===== config.mk =====
export PLATFORM = ihp-sg13g2
export DESIGN_NAME = fetch_ctrl
export DESIGN_NICKNAME = d
export VERILOG_FILES = /design/src/rtl/fetch_ctrl.sv
export SDC_FILE = /design/constraint.sdc
export NUM_CORES = 1
export LEC_CHECK = 0
export ABC_AREA = 1
export BUFFER_PORTS_ARGS = -buffer_cell sg13g2_buf_2
export CORE_MARGIN = 20
export CORE_UTILIZATION = 54
export CTS_CLUSTER_DIAMETER = 120
export DETAILED_ROUTE_END_ITERATION = 7
export PLACE_DENSITY = 0.95
export SYNTH_ARGS = -nofsm -noshare
export SYNTH_HDL_FRONTEND = slang
export SYNTH_SLANG_ARGS = --single-unit

===== constraint.sdc =====
create_clock -name i_clk -period 5.3 [get_ports i_clk]
set_input_delay 0.53 -clock i_clk [delete_from_list [all_inputs] [get_ports i_clk]]
set_output_delay 0.53 -clock i_clk [all_outputs]
set_load 0.03 [all_outputs]

===== src/rtl/fetch_ctrl.sv =====
// Fetch sequencer: drives PC enable/next value, imem req/ready handshake,
// holds the fetched instruction for decode and applies execute redirects.
module fetch_ctrl #(
  parameter int N       = 32,
  parameter int TIMEOUT = 255
) (
  input  logic         i_clk,
  input  logic         i_rst,
  input  logic [N-1:0] i_pc,
  output logic         o_en_pc,
  output logic [N-1:0] o_pc_next,
  output logic         o_imem_req,
  output logic [N-1:0] o_imem_addr,
  input  logic         i_imem_ready,
  input  logic [31:0]  i_imem_rdata,
  output logic [31:0]  o_instr,
  output logic         o_instr_valid,
  input  logic         i_stall,
  input  logic         i_redirect,
  input  logic [N-1:0] i_redirect_pc,
  output logic         o_misalign,
  output logic         o_timeout
);

  typedef enum logic [1:0] {
    START,
    FETCH,
    FLUSH,
    ISSUE
  } state_t;

  localparam logic [7:0] TO = TIMEOUT[7:0];
  localparam logic [31:0] NOP = 32'h0000_0013;

  state_t state;
  logic [7:0] wait_cnt;
  logic [7:0] wait_nxt;
  logic [N-1:0] saved;
  logic [N-1:0] tgt;
  logic [N-1:0] pc_inc;
  logic mis;
  logic waiting;

  assign tgt = {i_redirect_pc[N-1:2], 2'b00};
  assign pc_inc = i_pc + N'(4);
  assign o_imem_addr = i_pc;
  assign mis = i_redirect && (state != START)
             && (i_redirect_pc[1:0] != 2'b00);
  assign waiting = (state == FETCH || state == FLUSH)
                 && !i_imem_ready;

  always_comb begin
    o_en_pc = 1'b0;
    o_imem_req = 1'b0;
    o_pc_next = pc_inc;
    unique case (state)
      FETCH: begin
        o_imem_req = 1'b1;
        if (i_imem_ready) begin
          o_en_pc = 1'b1;
          if (i_redirect) o_pc_next = tgt;
        end
      end
      FLUSH: begin
        o_imem_req = 1'b1;
        if (i_imem_ready) begin
          o_en_pc = 1'b1;
          o_pc_next = i_redirect ? tgt : saved;
        end
      end
      ISSUE: begin
        if (i_redirect) begin
          o_en_pc = 1'b1;
          o_pc_next = tgt;
        end
      end
      default: ;
    endcase
  end

  // Saturating count of cycles an outstanding request has waited
  always_comb begin
    wait_nxt = 8'd0;
    if (waiting)
      wait_nxt = (wait_cnt == 8'hFF) ? wait_cnt : wait_cnt + 8'd1;
  end

  always_ff @(posedge i_clk or negedge i_rst) begin
    if (!i_rst) begin
      state <= START;
      o_instr <= NOP;
      o_instr_valid <= 1'b0;
      o_misalign <= 1'b0;
      o_timeout <= 1'b0;
      wait_cnt <= 8'd0;
      saved <= '0;
    end else begin
      o_misalign <= mis;
      wait_cnt <= wait_nxt;
      if (waiting && wait_nxt == TO) o_timeout <= 1'b1;
      unique case (state)
        START: state <= FETCH;
        FETCH: begin
          if (i_imem_ready && !i_redirect) begin
            o_instr <= i_imem_rdata;
            o_instr_valid <= 1'b1;
            state <= ISSUE;
          end else if (!i_imem_ready && i_redirect) begin
            saved <= tgt;
            state <= FLUSH;
          end
        end
        FLUSH: begin
          if (i_redirect) saved <= tgt;
          if (i_imem_ready) state <= FETCH;
        end
        ISSUE: begin
          if (i_redirect || !i_stall) begin
            o_instr_valid <= 1'b0;
            state <= FETCH;
          end
        end
        default: state <= START;
      endcase
    end
  end

endmodule


===== ihp-sg13g2_excerpts/config.mk =====
# From ihp-sg13g2/config.mk (excerpt)
# A value set with ?= is a default, which the design's own settings replace.
export DONT_USE_CELLS += \
sg13g2_lgcp_1 \
sg13g2_sighold \
sg13g2_slgcp_1 \
sg13g2_dfrbp_2
export IO_PLACER_V ?= Metal2
export IO_PLACER_H ?= Metal3
export MIN_ROUTING_LAYER    ?= Metal2
export MAX_ROUTING_LAYER    ?= Metal5

===== ihp-sg13g2_excerpts/tech.lef =====
# From ihp-sg13g2/lef/sg13g2_tech.lef (excerpt)
LAYER Metal2
  TYPE ROUTING ;
  DIRECTION VERTICAL ;
  PITCH 0.48 ;
  WIDTH 0.20 ;
END Metal2
LAYER Metal3
  TYPE ROUTING ;
  DIRECTION HORIZONTAL ;
  PITCH 0.42 ;
  WIDTH 0.20 ;
END Metal3
LAYER Metal4
  TYPE ROUTING ;
  DIRECTION VERTICAL ;
  PITCH 0.48 ;
  WIDTH 0.20 ;
END Metal4
LAYER Metal5
  TYPE ROUTING ;
  DIRECTION HORIZONTAL ;
  PITCH 0.42 ;
  WIDTH 0.20 ;
END Metal5
# From ihp-sg13g2/lef/sg13g2_stdcell.lef (excerpt)
SITE CoreSite
  CLASS CORE ;
  SIZE 0.48 BY 3.78 ;
END CoreSite

===== ihp-sg13g2_excerpts/setRC.tcl =====
# From ihp-sg13g2/setRC.tcl (excerpt)
# kohm/um and pF/um, for estimates until the routed wires are extracted.
set_layer_rc -layer Metal2 -resistance 2.53519E-03 -capacitance 1.69121E-04
set_layer_rc -layer Metal3 -resistance 1.54329E-03 -capacitance 1.82832E-04
set_layer_rc -layer Metal4 -resistance 6.31424E-04 -capacitance 1.66454E-04
set_layer_rc -layer Metal5 -resistance 6.84051E-04 -capacitance 8.57431E-05
set_wire_rc -signal -resistance 2.07259E-03 -capacitance 1.73072E-04
set_wire_rc -clock -resistance 2.48603E-03 -capacitance 1.44812E-04

===== ihp-sg13g2_excerpts/cells.lib =====
/* An excerpt, not the whole library; the values are those that the flow read. It holds, for a
   selection of cell families, the type with the most instances after synthesis (run 1). It also
   covers part of the worst setup path after layout (run 1). Delay tables are given for some arcs of
   that path. Everything else is left out. */
/* ihp-sg13g2/lib/sg13g2_stdcell_typ_1p20V_25C.lib */
library (sg13g2_stdcell_typ_1p20V_25C) {
  delay_model : table_lookup;
  capacitive_load_unit (1,pf);
  leakage_power_unit : "1pW";
  time_unit : "1ns";
  voltage_unit : "1V";
  nom_temperature : 25;
  nom_voltage : 1.2;
  operating_conditions (sg13g2_stdcell_typ_1p20V_25C) {
    process : 1;
    temperature : 25;
    voltage : 1.2;
  }
  lu_table_template (TIMING_DELAY_7x7ds1) {
    variable_1 : input_net_transition;
    variable_2 : total_output_net_capacitance;
  }
  cell (sg13g2_a21oi_1) {
    area : 9.072;
    cell_leakage_power : 114.477;
    pin (Y) {
      direction : "output";
      function : "!((A1*A2)+B1)";
    }
    pin (A1) {
      direction : "input";
      capacitance : 0.00301392;
    }
    pin (A2) {
      direction : "input";
      capacitance : 0.00304949;
    }
    pin (B1) {
      direction : "input";
      capacitance : 0.00287829;
    }
  }
  cell (sg13g2_buf_2) {
    area : 9.072;
    pin (X) {
      direction : "output";
      function : "A";
      timing () {
        related_pin : "A";
        timing_sense : positive_unate;
        timing_type : combinational;
        cell_rise (TIMING_DELAY_7x7ds1) {
          index_1 ("0.0186, 0.0966, 0.174, 0.3294, 0.6408, 1.263, 2.5074");
          index_2 ("0.001, 0.0468, 0.078, 0.1296, 0.216, 0.36, 0.6");
          values ( \
            "0.0560683, 0.126202, 0.169967, 0.241918, 0.362315, 0.562233, 0.895548", \
            "0.0935084, 0.164723, 0.20844, 0.280341, 0.400506, 0.601202, 0.934418", \
            "0.117733, 0.190429, 0.234213, 0.306203, 0.42641, 0.626761, 0.960431", \
            "0.152792, 0.229717, 0.272788, 0.344359, 0.46425, 0.664215, 0.997503", \
            "0.200937, 0.287749, 0.330368, 0.401223, 0.520785, 0.719891, 1.05289", \
            "0.26609, 0.368462, 0.411913, 0.48229, 0.601108, 0.800279, 1.13212", \
            "0.354724, 0.48041, 0.528316, 0.600564, 0.719995, 0.917843, 1.24889" \
          );
        }
      }
    }
    pin (A) {
      direction : "input";
      capacitance : 0.00261926;
    }
  }
  cell (sg13g2_dfrbpq_1) {
    area : 48.9888;
    cell_leakage_power : 510.516;
    pin (Q) {
      direction : "output";
      function : "IQ";
    }
    pin (CLK) {
      direction : "input";
      capacitance : 0.00276968;
    }
    pin (D) {
      direction : "input";
      capacitance : 0.00141962;
    }
    pin (RESET_B) {
      direction : "input";
      capacitance : 0.00508666;
    }
    ff (IQ,IQN) {
      clear : "RESET_B'";
      clocked_on : "CLK";
      next_state : "D";
    }
  }
  cell (sg13g2_inv_1) {
    area : 5.4432;
    cell_leakage_power : 63.0032;
    pin (Y) {
      direction : "output";
      function : "!(A)";
    }
    pin (A) {
      direction : "input";
      capacitance : 0.00286745;
    }
  }
  cell (sg13g2_nand3_1) {
    area : 9.072;
    pin (Y) {
      direction : "output";
      function : "!(A*B*C)";
      timing () {
        related_pin : "C";
        timing_sense : negative_unate;
        timing_type : combinational;
        cell_fall (TIMING_DELAY_7x7ds1) {
          index_1 ("0.0186, 0.0966, 0.174, 0.3294, 0.6408, 1.263, 2.5074");
          index_2 ("0.001, 0.0234, 0.039, 0.0648, 0.108, 0.18, 0.3");
          values ( \
            "0.0571511, 0.192513, 0.285443, 0.439264, 0.696317, 1.12471, 1.839", \
            "0.0828929, 0.223763, 0.317191, 0.471129, 0.728545, 1.15743, 1.87152", \
            "0.099889, 0.250183, 0.344842, 0.499122, 0.756678, 1.18554, 1.8998", \
            "0.123249, 0.295429, 0.395541, 0.55316, 0.811579, 1.24064, 1.95658", \
            "0.153729, 0.37037, 0.482429, 0.65214, 0.919915, 1.35218, 2.06685", \
            "0.191117, 0.4857, 0.621321, 0.817591, 1.11162, 1.56554, 2.29138", \
            "0.248953, 0.650458, 0.832689, 1.07665, 1.42319, 1.93123, 2.70611" \
          );
        }
      }
    }
    pin (A) {
      direction : "input";
      capacitance : 0.00287977;
    }
    pin (B) {
      direction : "input";
      capacitance : 0.00300949;
    }
    pin (C) {
      direction : "input";
      capacitance : 0.00297917;
    }
  }
  cell (sg13g2_nor2_1) {
    area : 7.2576;
    cell_leakage_power : 82.9235;
    pin (Y) {
      direction : "output";
      function : "!(A+B)";
    }
    pin (A) {
      direction : "input";
      capacitance : 0.00304068;
    }
    pin (B) {
      direction : "input";
      capacitance : 0.00291906;
    }
  }
  cell (sg13g2_nor3_2) {
    area : 16.3296;
    pin (Y) {
      direction : "output";
      function : "!(A+B+C)";
      timing () {
        related_pin : "C";
        timing_sense : negative_unate;
        timing_type : combinational;
        cell_rise (TIMING_DELAY_7x7ds1) {
          index_1 ("0.0186, 0.0966, 0.174, 0.3294, 0.6408, 1.263, 2.5074");
          index_2 ("0.001, 0.0468, 0.078, 0.1296, 0.216, 0.36, 0.6");
          values ( \
            "0.0462979, 0.253526, 0.390759, 0.617562, 0.997037, 1.62928, 2.68308", \
            "0.0695274, 0.282839, 0.420789, 0.648393, 1.02916, 1.66096, 2.71514", \
            "0.0837911, 0.313448, 0.451341, 0.678827, 1.05892, 1.69223, 2.74592", \
            "0.103388, 0.372808, 0.514885, 0.74282, 1.1224, 1.75539, 2.80949", \
            "0.131708, 0.469908, 0.631673, 0.872589, 1.25616, 1.88833, 2.94145", \
            "0.171893, 0.606864, 0.806901, 1.08925, 1.50625, 2.1514, 3.20189", \
            "0.229713, 0.794729, 1.05377, 1.40776, 1.91268, 2.63493, 3.73142" \
          );
        }
      }
    }
    pin (A) {
      direction : "input";
      capacitance : 0.00575969;
    }
    pin (B) {
      direction : "input";
      capacitance : 0.0057518;
    }
    pin (C) {
      direction : "input";
      capacitance : 0.00557185;
    }
  }
}

Word-level counts from Yosys, hierarchy flattened:

Index checks and enable logic that the tools add are counted.

* logic and storage cells: 63
* output and inout bits: 101
* bits of input ports: 101
* flip-flop bits (word level): 77

* muxes and demuxes: 22
* reduce and logical (&&, ||, !) cells: 21
* equal/unequal tests: 11
* $add $sub $neg: 2

Operator list (number)
* two-way mux 32 bit: 6
* one-hot mux 32 bit (3 select lines): 1
* one-hot mux 32 bit (2 select lines): 1
* adder 32 x 3 -> 32 bit (second input constant): 1
* equality test 8 bit (second input constant): 2
* two-way mux 8 bit: 2
* AND reduction 3 bit: 3
* adder 8 x 1 -> 8 bit (second input constant): 1
* two-way mux 2 bit: 4
* one-hot mux 2 bit (4 select lines): 1
* nonzero test 2 bit: 4
* logical AND 1 bit: 6
* inequality test 2 bit (second input constant): 3
* two-way mux 1 bit: 5
* equality test 2 bit (second input constant): 2
* inequality test 2 x 1 -> 1 bit (second input constant): 2
* one-hot mux 1 bit (2 select lines): 2
* logical NOT 1 bit: 3
* inequality test 3 x 1 -> 1 bit (second input constant): 1
* equality test 2 x 1 -> 1 bit (second input constant): 1
* logical NOT 2 bit: 1
* logical OR 1 bit: 2
* AND reduction 2 bit: 1
* OR reduction 2 bit: 1

Logic depth before layout (Yosys ltp):

Gate-level depths: netlist (run 1).

* word-level depth: 6
* depth in mapped cells: 16

Worst setup path before layout (run 1):

Ideal clock, no wire load.

* kind: input to output
* start: in i_pc[4]
* end: out o_pc_next[30]
* path buffers: 0
* setup slack: 1.976 ns
* data arrival time: 2.794 ns
* data required time: 4.770 ns
* cell stages on the path: 14
* cell sequence: nand3_1 > nor3_2 > nand4_1 > nor3_2 > nand4_1 > nor3_2 > nand4_1 > nor3_2 > nand4_1 > nor3_2 > inv_1 > nor2b_1 > nor2_1 > o21ai_1

* word-level cells in the longest chain between the ends: 4
* elaborated cells between the ends (all ways): 5

RTL lines
* start: declaration: line 9 `input logic [N-1:0] i_pc,`
* adder 32 x 3 -> 32 bit (*): line 45 `assign pc_inc = i_pc + N'(4);`
* two-way mux 32 bit: line 61, 72
* two-way mux 32 bit: line 59 `if (i_imem_ready) begin`
* one-hot mux 32 bit (3 select lines) (*): line 56 `unique case (state)`
* end: declaration: line 11 `output logic [N-1:0] o_pc_next,`

Mark *: on every way between the ends. The rest lies on a longest branch, timed or not.

Worst setup path after layout (run 1):

* start: in i_pc[4]
* end: out o_pc_next[31]

The elaborated chain is that of the path after synthesis.

The excerpt's cells in the synthesized netlist (run 1):

Instances and area
* dfrbpq_1: number 77, area 3772.1 um^2
* nor2_1: number 69, area 500.8 um^2
* inv_1: number 66, area 359.3 um^2
* a21oi_1: number 61, area 553.4 um^2
* nand3_1: number 18, area 163.3 um^2
* nor3_2: number 5, area 81.6 um^2
* other types (17): number 238, area 2457.9 um^2
* total: number 534, area 7888.4 um^2

Worst setup path after layout (run 1), arc by arc:

Loads are pin plus wire capacitance. Wire resistance can move a delay away from a plain table lookup.

* kind: input to output
* arrival at the input port: 0.5300 ns

Arcs
* buf_2: timing arc A to X, edges rise to rise, wire delay to the input 0.0000 ns, input transition 0.0001 ns, fanout 3, output load 0.0204 pF, cell delay 0.0766 ns
* nand3_1: timing arc C to Y, edges rise to fall, wire delay to the input 0.0003 ns, input transition 0.0508 ns, fanout 3, output load 0.0169 pF, cell delay 0.1652 ns
* nor3_2: timing arc C to Y, edges fall to rise, wire delay to the input 0.0002 ns, input transition 0.1589 ns, fanout 5, output load 0.0208 pF, cell delay 0.1790 ns
* nand4_1: timing arc A to Y, edges rise to fall, wire delay to the input 0.0001 ns, input transition 0.1734 ns, fanout 4, output load 0.0175 pF, cell delay 0.2494 ns
* nor3_2: timing arc C to Y, edges fall to rise, wire delay to the input 0.0002 ns, input transition 0.2327 ns, fanout 5, output load 0.0211 pF, cell delay 0.1986 ns
* nand4_1: timing arc A to Y, edges rise to fall, wire delay to the input 0.0003 ns, input transition 0.1857 ns, fanout 4, output load 0.0221 pF, cell delay 0.2957 ns
* nor3_2: timing arc C to Y, edges fall to rise, wire delay to the input 0.0001 ns, input transition 0.2831 ns, fanout 5, output load 0.0177 pF, cell delay 0.1913 ns
* nand4_1: timing arc A to Y, edges rise to fall, wire delay to the input 0.0001 ns, input transition 0.1727 ns, fanout 4, output load 0.0251 pF, cell delay 0.3155 ns
* nor3_2: timing arc C to Y, edges fall to rise, wire delay to the input 0.0005 ns, input transition 0.3042 ns, fanout 5, output load 0.0193 pF, cell delay 0.2052 ns
* nand4_1: timing arc A to Y, edges rise to fall, wire delay to the input 0.0001 ns, input transition 0.1852 ns, fanout 3, output load 0.0194 pF, cell delay 0.2703 ns
* nor3_2: timing arc C to Y, edges fall to rise, wire delay to the input 0.0003 ns, input transition 0.2544 ns, fanout 6, output load 0.0321 pF, cell delay 0.2634 ns
* nand3_1: timing arc A to Y, edges rise to fall, wire delay to the input 0.0005 ns, input transition 0.2548 ns, fanout 2, output load 0.0088 pF, cell delay 0.1619 ns
* nand2b_1: timing arc B to Y, edges fall to rise, wire delay to the input 0.0001 ns, input transition 0.1278 ns, fanout 1, output load 0.0041 pF, cell delay 0.0703 ns
* nand3_1: timing arc A to Y, edges rise to fall, wire delay to the input 0.0000 ns, input transition 0.0514 ns, fanout 1, output load 0.0040 pF, cell delay 0.0735 ns
* nand2_1: timing arc A to Y, edges fall to rise, wire delay to the input 0.0000 ns, input transition 0.0623 ns, fanout 1, output load 0.0050 pF, cell delay 0.0480 ns
* buf_2: timing arc A to X, edges rise to rise, wire delay to the input 0.0000 ns, input transition 0.0397 ns, fanout 1, output load 0.0359 pF, cell delay 0.1193 ns

* data arrival time: 3.4172 ns
* data required time: 4.7700 ns
* setup slack: 1.3528 ns

==> results of run 1 <==
==> power breakdown <==
part	total (W)	switching (W)	internal, W
Clock	0.000377	0.000149	0.000229
Sequential	0.00120	0.0000858	0.00112
Combinational	0.000781	0.000478	0.000303
==> worst register-to-register path, stage delays in order (launching register included) <==
cell and delay (ns):
dfrbpq_1 0.22, inv_1 0.08, nor2_1 0.10, inv_1 0.08, nor2_1 0.08, nor2_1 0.06, a21oi_1 0.15, buf_1 0.20
buf_1 0.16, buf_1 0.19, buf_1 0.17, buf_1 0.17, nor2_1 0.07, a21oi_1 0.07
==> logic make-up after synthesis <==
kind of cell,count (synthesis),share of synthesized area (%)
flip-flops,77,47.8
XOR/XNOR,9,1.66
buffers and inverters,120,9.80
multiplexers,37,8.51
AO/OA/AOI/OAI,125,14.8
AND/OR/NAND/NOR,166,17.4
==> cell usage after synthesis, drive strengths merged (2+ instances only) <==
library cell  instances  area (um2)
nor2b                 8        72.6
or2                   2        18.1
nand3b                2        25.4
nand2b               11        99.8
buf                  54         414
nand3                18         163
a22oi                15         163
xor2                  4        58.1
nor2                 69         501
nand4                 8        87.1
mux2                 37         671
nor3                  8         109
inv                  66         359
a21o                  2        25.4
nand2                38         276
xnor2                 5        72.6
dfrbpq               77        3770
o21ai                47         426
a21oi                61         553
==> flip-flops by register name, summed over array words and instances, names as in the netlist <==
register	cells
saved	32
o_timeout	1
o_instr_valid	1
wait_cnt	8
state	2
o_misalign	1
o_instr	32
==> stage by stage <==
stage	util, %	total power [W]	hold WS (ns)
floorplan	-	0.00168	0.254
finish	70.9	0.00236	0.279
global route	70.9	0.00246	0.295
CTS	70.9	0.00237	0.280
detailed placement	68.0	0.00199	0.269
global placement	68.0	0.00195	0.265
==> metal layers <==
layer	global-route usage, %	vias to the layer above	share of wire [%]
Metal3	14.6	134	39
Metal2	29.4	2045	57
Metal1	-	2211	-
Metal4	0	3	3.5
Metal5	0	-	0.089
==> final cells by class <==
| class | count | area (um2) | share of cell area, % |
|---|---|---|---|
| flip-flops and latches | 77 | 3770 | 37.7 |
| multi-input cells | 337 | 3340 | 33.4 |
| repair buffers | 242 | 2120 | 21.2 |
| clock buffers | 17 | 392 | 3.92 |
| inverters | 66 | 359 | 3.59 |
| clock inverters | 3 | 16.3 | 0.163 |
==> final timing paths <==
kind | from | end | slack (ns) | depth (start not counted)
worst max-delay path | i_pc[4] | o_pc_next[31] | 1.35 | 16
worst min-delay path | saved[0] | saved[0] | 0.28 | 2
worst max register to register | state[0] | saved[13] | 3.37 | 13
worst min register to register | saved[0] | saved[0] | 0.28 | 2
max in group asynchronous | i_rst | o_instr[10] | 4.06 | 4
min in group asynchronous | i_rst | o_instr[27] | 0.45 | 1
==> results.sh, run 1 <==
export IMPL_cp_data_arrival_time_ns=3.42
export IMPL_startpoint_type="input port"
export IMPL_drv_fanout=1
export IMPL_grt_antenna_before_repair=0
export IMPL_area_growth_syn_to_layout_pct=26.8
export IMPL_post_drt_wl_per_cell_um=27.3
export IMPL_postCtsSetupBuffers=0
export IMPL_layout_setup_ws_ns=1.35
export IMPL_cp_cell_sequence="buf_2, nand3_1, nor3_2, nand4_1, nor3_2, nand4_1, nor3_2, nand4_1, nor3_2, nand4_1, nor3_2, nand3_1, nand2b_1, nand3_1, nand2_1, buf_2"
export IMPL_clock_sinks=77
export IMPL_hold_path_class="flip-flop to flip-flop"
export IMPL_port_buffers=201
export IMPL_overflow=0
export IMPL_synthFlopType="dfrbpq_1"
export IMPL_setup_violations=0
export IMPL_max_stage_delay_ns=0.32
export IMPL_initial_core_util_pct=55.9
export IMPL_yosysSeqAreaShare_pct=47.8
export IMPL_dieWidth_um=161
export IMPL_maxCapViolations=0
export IMPL_drt_metal2_wl_um=11600
export IMPL_status="finished with violations"
export IMPL_drt_iter0_markers=273
export IMPL_drt_first_pass_iters=4
export IMPL_preCtsSetupSlack_ns=1.43
export IMPL_diodes=0
export IMPL_metal4WireLength_um=699
export IMPL_synth_nets=635
export IMPL_power_density_nw_per_um2=236
export IMPL_clockRootBuffer="buf_4"
export IMPL_layout_min_cycle_time_ns=3.95
export IMPL_grt_max_degree=17
export IMPL_endpoint_kind="output port"
export IMPL_placementRows=31
export IMPL_tightest_slew_ns=0.354
export IMPL_power_leakage_nw=324
export IMPL_cp_top_family="simple AND/OR/NAND/NOR gates"
export IMPL_violations="max-fanout violations"
export IMPL_yosysWarnings=1
export IMPL_drive_gt1_share_pct=30.1
export IMPL_die_area_um2=25900
export IMPL_hold_viol=0
export IMPL_fillCellCount=681
export IMPL_cts_max_path_buffers=2
export IMPL_cts_tree="built"
export IMPL_tapCellCount=0
export IMPL_htreeDepth=4
export IMPL_grt_pass1_wl_um=30400
export IMPL_crit_buf_inv=2
export IMPL_via_count=4393
export IMPL_crit_required_ns=4.77
export IMPL_relSlewSlack_pct=85.9
export IMPL_final_area_um2=10000
export IMPL_syn_inst=534
export IMPL_syn_cell_area_um2=7890
export IMPL_ys_seq_elements=77
export IMPL_ctsHoldBuffers=0
export IMPL_dp_hpwl_um=17000
export IMPL_final_net_count=842
export IMPL_clkLatencyLatePin_ns=0.33
export IMPL_ir_drop_uv=5620
export IMPL_fmax_mhz=253
export IMPL_drc=0
export IMPL_place_gp_congestion=0.648
export IMPL_core_um2=14100
export IMPL_cp_slowest_cell="nand4_1"
export IMPL_routed_wirelength_um=20200
export IMPL_cts_made_buffers=17
export IMPL_worstSetupPathType="input port to output port"
export IMPL_globalRouteTotalUtil_pct=10.5
export IMPL_layout_common_cells="201 x buf_2, 77 x dfrbpq_1, 69 x inv_1, 69 x nor2_1, 61 x a21oi_1"
export IMPL_syn_area_per_cell_um2=14.8
export IMPL_placed_area_um2=9600
export IMPL_clk_pin_slew_ns=0.03
export IMPL_min_period_over_period_pct=74.5
export IMPL_instances_no_fill=742
export IMPL_synth_cell_types=23
export IMPL_grt_pass1_vias=4314
export IMPL_fin_tns_setup_ns=0
export IMPL_clock_skew_ns=0.00317
export IMPL_final_common_cell="buf_2"
export IMPL_ant_nets=0
export IMPL_dieHeight_um=161
export IMPL_ios=202
export IMPL_wl_metal3_um=7900
export IMPL_post_cts_resized=0
export IMPL_drt_vias_per_instance=5.92
export IMPL_crit_path_frequent_cell="nor3_2"
export IMPL_dp_cells=722
export IMPL_rsz0062_at_grt="false"
export IMPL_path_max_fanout=6
export IMPL_slew_viol_final=0
Power figures use the tool's default switching activity.
==> run 2, diff against run 1 <==
--- a/config.mk
+++ b/config.mk
@@ -8,10 +8,10 @@
 export ABC_AREA = 1
 export BUFFER_PORTS_ARGS = -buffer_cell sg13g2_buf_2
 export CORE_MARGIN = 20
-export CORE_UTILIZATION = 54
+export CORE_UTILIZATION = 45
 export CTS_CLUSTER_DIAMETER = 120
 export DETAILED_ROUTE_END_ITERATION = 7
-export PLACE_DENSITY = 0.95
+export PLACE_DENSITY = 0.89
 export SYNTH_ARGS = -nofsm -noshare
 export SYNTH_HDL_FRONTEND = slang
 export SYNTH_SLANG_ARGS = --single-unit
==> constraint.sdc (replaced) <==
create_clock -name i_clk -period 3.6 [get_ports i_clk]
set_input_delay 0.36 -clock i_clk [delete_from_list [all_inputs] [get_ports i_clk]]
set_output_delay 0.36 -clock i_clk [all_outputs]
set_load 0.03 [all_outputs]
==> run 2 against run 1 <==
The flow still finishes with violations (max-fanout violations). Core utilization fell by 12 points. Critical path depth is 1 higher. Clock power up 47%. Combinational power rose by 47%. Sequential share of layout area decreased by 0.12 points. Non-clock buffer count rose by 4. Cell area is 0.33% higher. Power rose by 47%. Cell count rose by 0.54%. Hold slack worse by 0.12 ns.
==> results.sh, run 2 (synthesized netlist as in run 1, its figures left out) <==
export IMPL_dieHeight_um=172
export IMPL_htreeDepth=4
export IMPL_drt_iter0_markers=218
export IMPL_post_drt_wl_per_cell_um=26.4
export IMPL_crit_required_ns=3.24
export IMPL_power_density_nw_per_um2=345
export IMPL_clkPwrFrac_pct=16.0
export IMPL_grt_max_degree=17
export IMPL_cp_slowest_cell="nand4_1"
export IMPL_clock_skew_ns=0.00613
export IMPL_dieWidth_um=172
export IMPL_path_max_fanout=6
export IMPL_cp_top_family="simple AND/OR/NAND/NOR gates"
export IMPL_globalRouteTotalUtil_pct=8.82
export IMPL_grt_pass1_wl_um=29000
export IMPL_drt_metal2_wl_um=9680
export IMPL_drc=0
export IMPL_cts_tree="built"
export IMPL_ios=202
export IMPL_min_period_over_period_pct=93.3
export IMPL_p_int_w=0.00243
export IMPL_relSlewSlack_pct=80.8
export IMPL_cts_max_path_buffers=2
export IMPL_final_common_cell="buf_2"
export IMPL_initial_core_util_pct=46.5
export IMPL_placementRows=34
export IMPL_combPwrFrac_pct=33.2
export IMPL_tapCellCount=0
export IMPL_status="finished with violations"
export IMPL_total_switching_power_w=0.00104
export IMPL_clockRootBuffer="buf_4"
export IMPL_ir_drop_uv=4400
export IMPL_drive_gt1_share_pct=30.2
export IMPL_crit_path_frequent_cell="nor3_2"
export IMPL_cp_cell_sequence="buf_2, nand3_1, nor3_2, nand4_1, nor3_2, nand4_1, nor3_2, nand4_1, buf_2, nor3_2, nand4_1, nor3_2, inv_1, nor2b_1, nor2_1, o21ai_1, buf_2"
export IMPL_layout_common_cells="203 x buf_2, 77 x dfrbpq_1, 69 x inv_1, 69 x nor2_1, 61 x a21oi_1"
export IMPL_via_count=4123
export IMPL_fmax_mhz=298
export IMPL_final_net_count=846
export IMPL_place_gp_congestion=0.644
export IMPL_clk_pin_slew_ns=0.03
export IMPL_setup_violations=0
export IMPL_swShare_pct=29.9
export IMPL_cts_made_buffers=17
export IMPL_fillCellCount=914
export IMPL_metal4WireLength_um=325
export IMPL_preCtsSetupSlack_ns=0.295
export IMPL_ant_nets=0
export IMPL_wl_metal3_um=9720
export IMPL_ctsHoldBuffers=0
export IMPL_dp_hpwl_um=16300
export IMPL_grt_antenna_before_repair=0
export IMPL_layout_setup_ws_ns=0.241
export IMPL_crit_buf_inv=4
export IMPL_hold_path_class="input port to flip-flop"
export IMPL_routed_wirelength_um=19700
export IMPL_power_leakage_nw=498
export IMPL_clock_sinks=77
export IMPL_drt_vias_per_instance=5.53
export IMPL_worstSetupPathType="input port to output port"
export IMPL_hold_viol=0
export IMPL_final_area_um2=10000
export IMPL_core_um2=17000
export IMPL_tightest_slew_ns=0.482
export IMPL_slew_viol_final=0
export IMPL_die_area_um2=29700
export IMPL_diodes=0
export IMPL_overflow=0
export IMPL_endpoint_kind="output port"
export IMPL_seq_power_share_pct=50.9
export IMPL_drv_fanout=1
export IMPL_clkLatencyLatePin_ns=0.33
export IMPL_startpoint_type="input port"
export IMPL_reg_top3="o_instr: 32 flops, saved: 32 flops, wait_cnt: 8 flops"
export IMPL_area_growth_syn_to_layout_pct=27.2
export IMPL_violations="max-fanout violations"
export IMPL_placed_area_um2=9610
export IMPL_layout_min_cycle_time_ns=3.36
export IMPL_drt_first_pass_iters=4
export IMPL_max_stage_delay_ns=0.26
export IMPL_port_buffers=201
export IMPL_cp_data_arrival_time_ns=3.00
export IMPL_grt_pass1_vias=4191
export IMPL_maxCapViolations=0
[run 2: per-layer routing]
layer | share of wire [%] | vias to the layer above | GRT usage (%)
Metal4 | 1.6 | 0 | 0
Metal2 | 49 | 1826 | 20.9
Metal5 | 0 | - | 0
Metal3 | 49 | 79 | 15.0
Metal1 | - | 2218 | -
[run 2: worst register-to-register path: stages, from the launching register on]
cell	delay, ns
dfrbpq_1	0.22
inv_1	0.07
nor2_1	0.11
inv_1	0.09
nor2_1	0.09
nor2_1	0.06
a21oi_1	0.39
buf_2	0.23
buf_1	0.14
buf_1	0.14
buf_1	0.16
nor2_1	0.07
a21oi_1	0.09
[run 2: repair_timing]
item                                    CTS  global route
hold endpoints to repair                  0             0
endpoints found under the setup margin    0             2
resized for setup                         0             0
setup buffers                             0             2
[run 2: final cells by class]
type | count | area, um2 | share of cell area (%)
clock inverter | 3 | 16.3 | 0.163
timing repair buffer | 246 | 2150 | 21.5
inverter | 66 | 359 | 3.58
multi-input combinational | 337 | 3340 | 33.3
sequential | 77 | 3770 | 37.6
clock buffer | 17 | 392 | 3.90
[run 2: worst paths after layout]
check | depth (start not counted) | from | slack [ns] | end
max in group asynchronous | 4 | i_rst | 2.58 | o_instr[12]
worst min-delay path | 2 | i_imem_rdata[0] | 0.16 | o_instr[0]
worst min register to register | 2 | saved[0] | 0.28 | saved[0]
worst max register to register | 12 | state[0] | 1.61 | saved[23]
worst max-delay path | 17 | i_pc[4] | 0.24 | o_pc_next[30]
min in group asynchronous | 1 | i_rst | 0.21 | saved[21]
[run 2: through the flow]
| step | util, % | setup TNS, ns | instances | power, W | hold slack, ns |
|---|---|---|---|---|---|
| 6_report | 59.2 | 0 | 746 | 0.00347 | 0.158 |
| 5_1_grt | 59.2 | -0.0409 | 746 | 0.00362 | 0.126 |
| 4_1_cts | 59.1 | 0 | 744 | 0.00348 | 0.152 |
| 3_5_place_dp | 56.7 | 0 | 724 | 0.00291 | 0.269 |
| 3_3_place_gp | 56.7 | 0 | 724 | 0.00289 | 0.266 |
| 2_1_floorplan | - | 0 | 534 | 0.00248 | 0.254 |
[run 2: power groups by stage]
stage	combinational, W	sequential [W]	clock (W)
floorplan	0.000576	0.00190	0
global placement	0.00113	0.00176	0
finish	0.00115	0.00176	0.000553
global route	0.00124	0.00179	0.000592
detailed placement	0.00115	0.00177	0
CTS	0.00115	0.00176	0.000561
==> run 3, diff against run 2 <==
--- a/config.mk
+++ b/config.mk
@@ -8,10 +8,11 @@
 export ABC_AREA = 1
 export BUFFER_PORTS_ARGS = -buffer_cell sg13g2_buf_2
 export CORE_MARGIN = 20
-export CORE_UTILIZATION = 45
+export CORE_UTILIZATION = 46
+export CTS_BUF_LIST = sg13g2_buf_2 sg13g2_buf_4 sg13g2_buf_8
 export CTS_CLUSTER_DIAMETER = 120
 export DETAILED_ROUTE_END_ITERATION = 7
-export PLACE_DENSITY = 0.89
+export PLACE_DENSITY = 0.91
 export SYNTH_ARGS = -nofsm -noshare
 export SYNTH_HDL_FRONTEND = slang
 export SYNTH_SLANG_ARGS = --single-unit
==> run 3 against run 2 <==
The run still ends with max-fanout violations unresolved. First-iteration DRC count rose by 27%. Wire length rose by 6.6%. Fmax decreased by 0.13%. Die area down 1.7%. Sequential share of layout area down 0.054 points. Register-to-register slack improved by 0.09 ns. Clock skew fell by 0.0028 ns.
==> results.sh, run 3 (synthesized netlist as in run 1, its figures left out) <==
export IMPL_diodes=0
export IMPL_dieHeight_um=171
export IMPL_preCtsSetupSlack_ns=0.242
export IMPL_crit_path_frequent_cell="nor3_2"
export IMPL_dp_cells=724
export IMPL_area_growth_syn_to_layout_pct=27.4
export IMPL_drt_vias_per_instance=5.98
export IMPL_power_density_nw_per_um2=347
export IMPL_routed_wirelength_um=21000
export IMPL_dieWidth_um=171
export IMPL_drt_iter0_markers=277
export IMPL_startpoint_type="input port"
export IMPL_cts_tree="built"
export IMPL_final_core_util_pct=61.7
export IMPL_reg_top3="o_instr: 32 flops, saved: 32 flops, wait_cnt: 8 flops"
export IMPL_maxCapViolations=0
export IMPL_violations="max-fanout violations"
export IMPL_cts_max_path_buffers=2
export IMPL_total_switching_power_w=0.00106
export IMPL_final_common_cell="buf_2"
export IMPL_cp_slowest_cell="nand4_1"
export IMPL_clockRootBuffer="buf_4"
export IMPL_grt_antenna_before_repair=0
export IMPL_ir_drop_uv=3180
export IMPL_placed_area_um2=9610
export IMPL_min_period_over_period_pct=93.4
export IMPL_fmax_mhz=297
export IMPL_clkLatencyLatePin_ns=0.33
export IMPL_drive_gt1_share_pct=30.1
export IMPL_max_stage_delay_ns=0.26
export IMPL_core_um2=16300
export IMPL_drc=0
export IMPL_htreeDepth=4
export IMPL_grt_pass1_wl_um=31200
export IMPL_slew_viol_final=0
export IMPL_power_leakage_nw=461
export IMPL_place_gp_congestion=0.635
export IMPL_hold_path_class="input port to flip-flop"
export IMPL_dp_hpwl_um=17700
export IMPL_setup_violations=0
export IMPL_initial_core_util_pct=48.4
export IMPL_ant_nets=0
export IMPL_seq_power_share_pct=50.8
export IMPL_drt_first_pass_iters=4
export IMPL_cp_data_arrival_time_ns=3.00
export IMPL_swShare_pct=30.3
export IMPL_cts_made_buffers=17
export IMPL_p_int_w=0.00243
export IMPL_final_area_um2=10100
export IMPL_port_buffers=201
export IMPL_layout_common_cells="203 x buf_2, 77 x dfrbpq_1, 69 x inv_1, 69 x nor2_1, 61 x a21oi_1"
export IMPL_cp_cell_sequence="buf_2, nand3_1, nor3_2, nand4_1, buf_2, nor3_2, nand4_1, buf_2, nor3_2, nand4_1, nor3_2, nand4_1, nor3_2, inv_1, nor2b_1, nor2_1, o21ai_1, buf_2"
export IMPL_clkPwrFrac_pct=16.0
export IMPL_status="finished with violations"
export IMPL_via_count=4475
export IMPL_grt_pass1_vias=4396
export IMPL_total_power_w=0.00349
export IMPL_ios=202
export IMPL_post_drt_wl_per_cell_um=28.1
export IMPL_tightest_slew_ns=0.397
export IMPL_crit_required_ns=3.24
export IMPL_clk_pin_slew_ns=0.03
export IMPL_placementRows=33
export IMPL_relSlewSlack_pct=84.2
export IMPL_tapCellCount=0
export IMPL_grt_max_degree=17
export IMPL_globalRouteTotalUtil_pct=9.61
export IMPL_instances_no_fill=748
export IMPL_clock_sinks=77
export IMPL_clock_skew_ns=0.00338
export IMPL_die_area_um2=29200
export IMPL_path_max_fanout=6
export IMPL_final_net_count=848
export IMPL_drv_fanout=1
export IMPL_combPwrFrac_pct=33.1
export IMPL_overflow=0
export IMPL_endpoint_kind="output port"
export IMPL_hold_viol=0
export IMPL_layout_setup_ws_ns=0.236
export IMPL_worstSetupPathType="input port to output port"
export IMPL_layout_min_cycle_time_ns=3.36
-- run 3: cell types whose count changed in the layout (fill, tap and decap cells not counted), sizes merged --
cell	change
buf	+2
-- run 3: timing repair --
| item | in CTS | in global routing |
|---|---|---|
| gates resized for setup | 0 | 0 |
| setup buffers | 0 | 4 |
| setup endpoints to repair | 0 | 6 |
| hold buffers | 0 | 0 |
-- run 3: layout make-up --
type                            count  area (um2)
Timing Repair Buffer              248        2170
Inverter                           66         359
Sequential cell                    77        3770
Clock inverter                      3        16.3
Fill cell                         833        6230
Clock buffer                       17         392
Multi-Input combinational cell    337        3340
-- run 3: power by group through the flow --
| stage | clock [W] | combinational [W] | sequential, W |
|---|---|---|---|
| global route | 0.000602 | 0.00124 | 0.00180 |
| CTS | 0.000569 | 0.00116 | 0.00177 |
| finish | 0.000559 | 0.00116 | 0.00177 |
| global placement | 0 | 0.00112 | 0.00176 |
| floorplan | 0 | 0.000576 | 0.00190 |
| detailed placement | 0 | 0.00115 | 0.00178 |
-- run 3: critical path, delay by kind of cell --
family	cells	cell delay, ns
AND/OR/NAND/NOR	12	1.98
AO/OA/AOI/OAI	1	0.11
buffers and inverters	5	0.58
-- run 3: per-layer routing --
| metal | global-route usage, % | wire length (um) | part of all wire, % | up-vias |
|---|---|---|---|---|
| Metal1 | - | - | - | 2222 |
| Metal2 | 24.3 | 10800 | 51 | 2071 |
| Metal3 | 15.0 | 9360 | 45 | 182 |
| Metal4 | 0.252 | 910 | 4.3 | 0 |
| Metal5 | 0 | 0 | 0 | - |
-- run 3: worst paths after layout --
kind                                 startpoint       endpoint  slack, ns  depth (start not counted)
worst max-delay path                    i_pc[2]  o_pc_next[30]       0.24                         18
worst min-delay path            i_imem_rdata[0]     o_instr[0]       0.16                          2
worst max register to register      wait_cnt[0]      o_timeout       1.70                         16
worst min register to register         saved[0]       saved[0]       0.28                          2
max in group asynchronous                 i_rst    o_instr[21]       2.69                          4
min in group asynchronous                 i_rst      saved[28]       0.26                          1
-- run 3: through the flow --
stage	setup TNS (ns)	hold slack, ns
2_1_floorplan	0	0.254
3_3_place_gp	0	0.264
3_5_place_dp	0	0.267
4_1_cts	0	0.150
5_1_grt	-0.0269	0.126
6_report	0	0.159
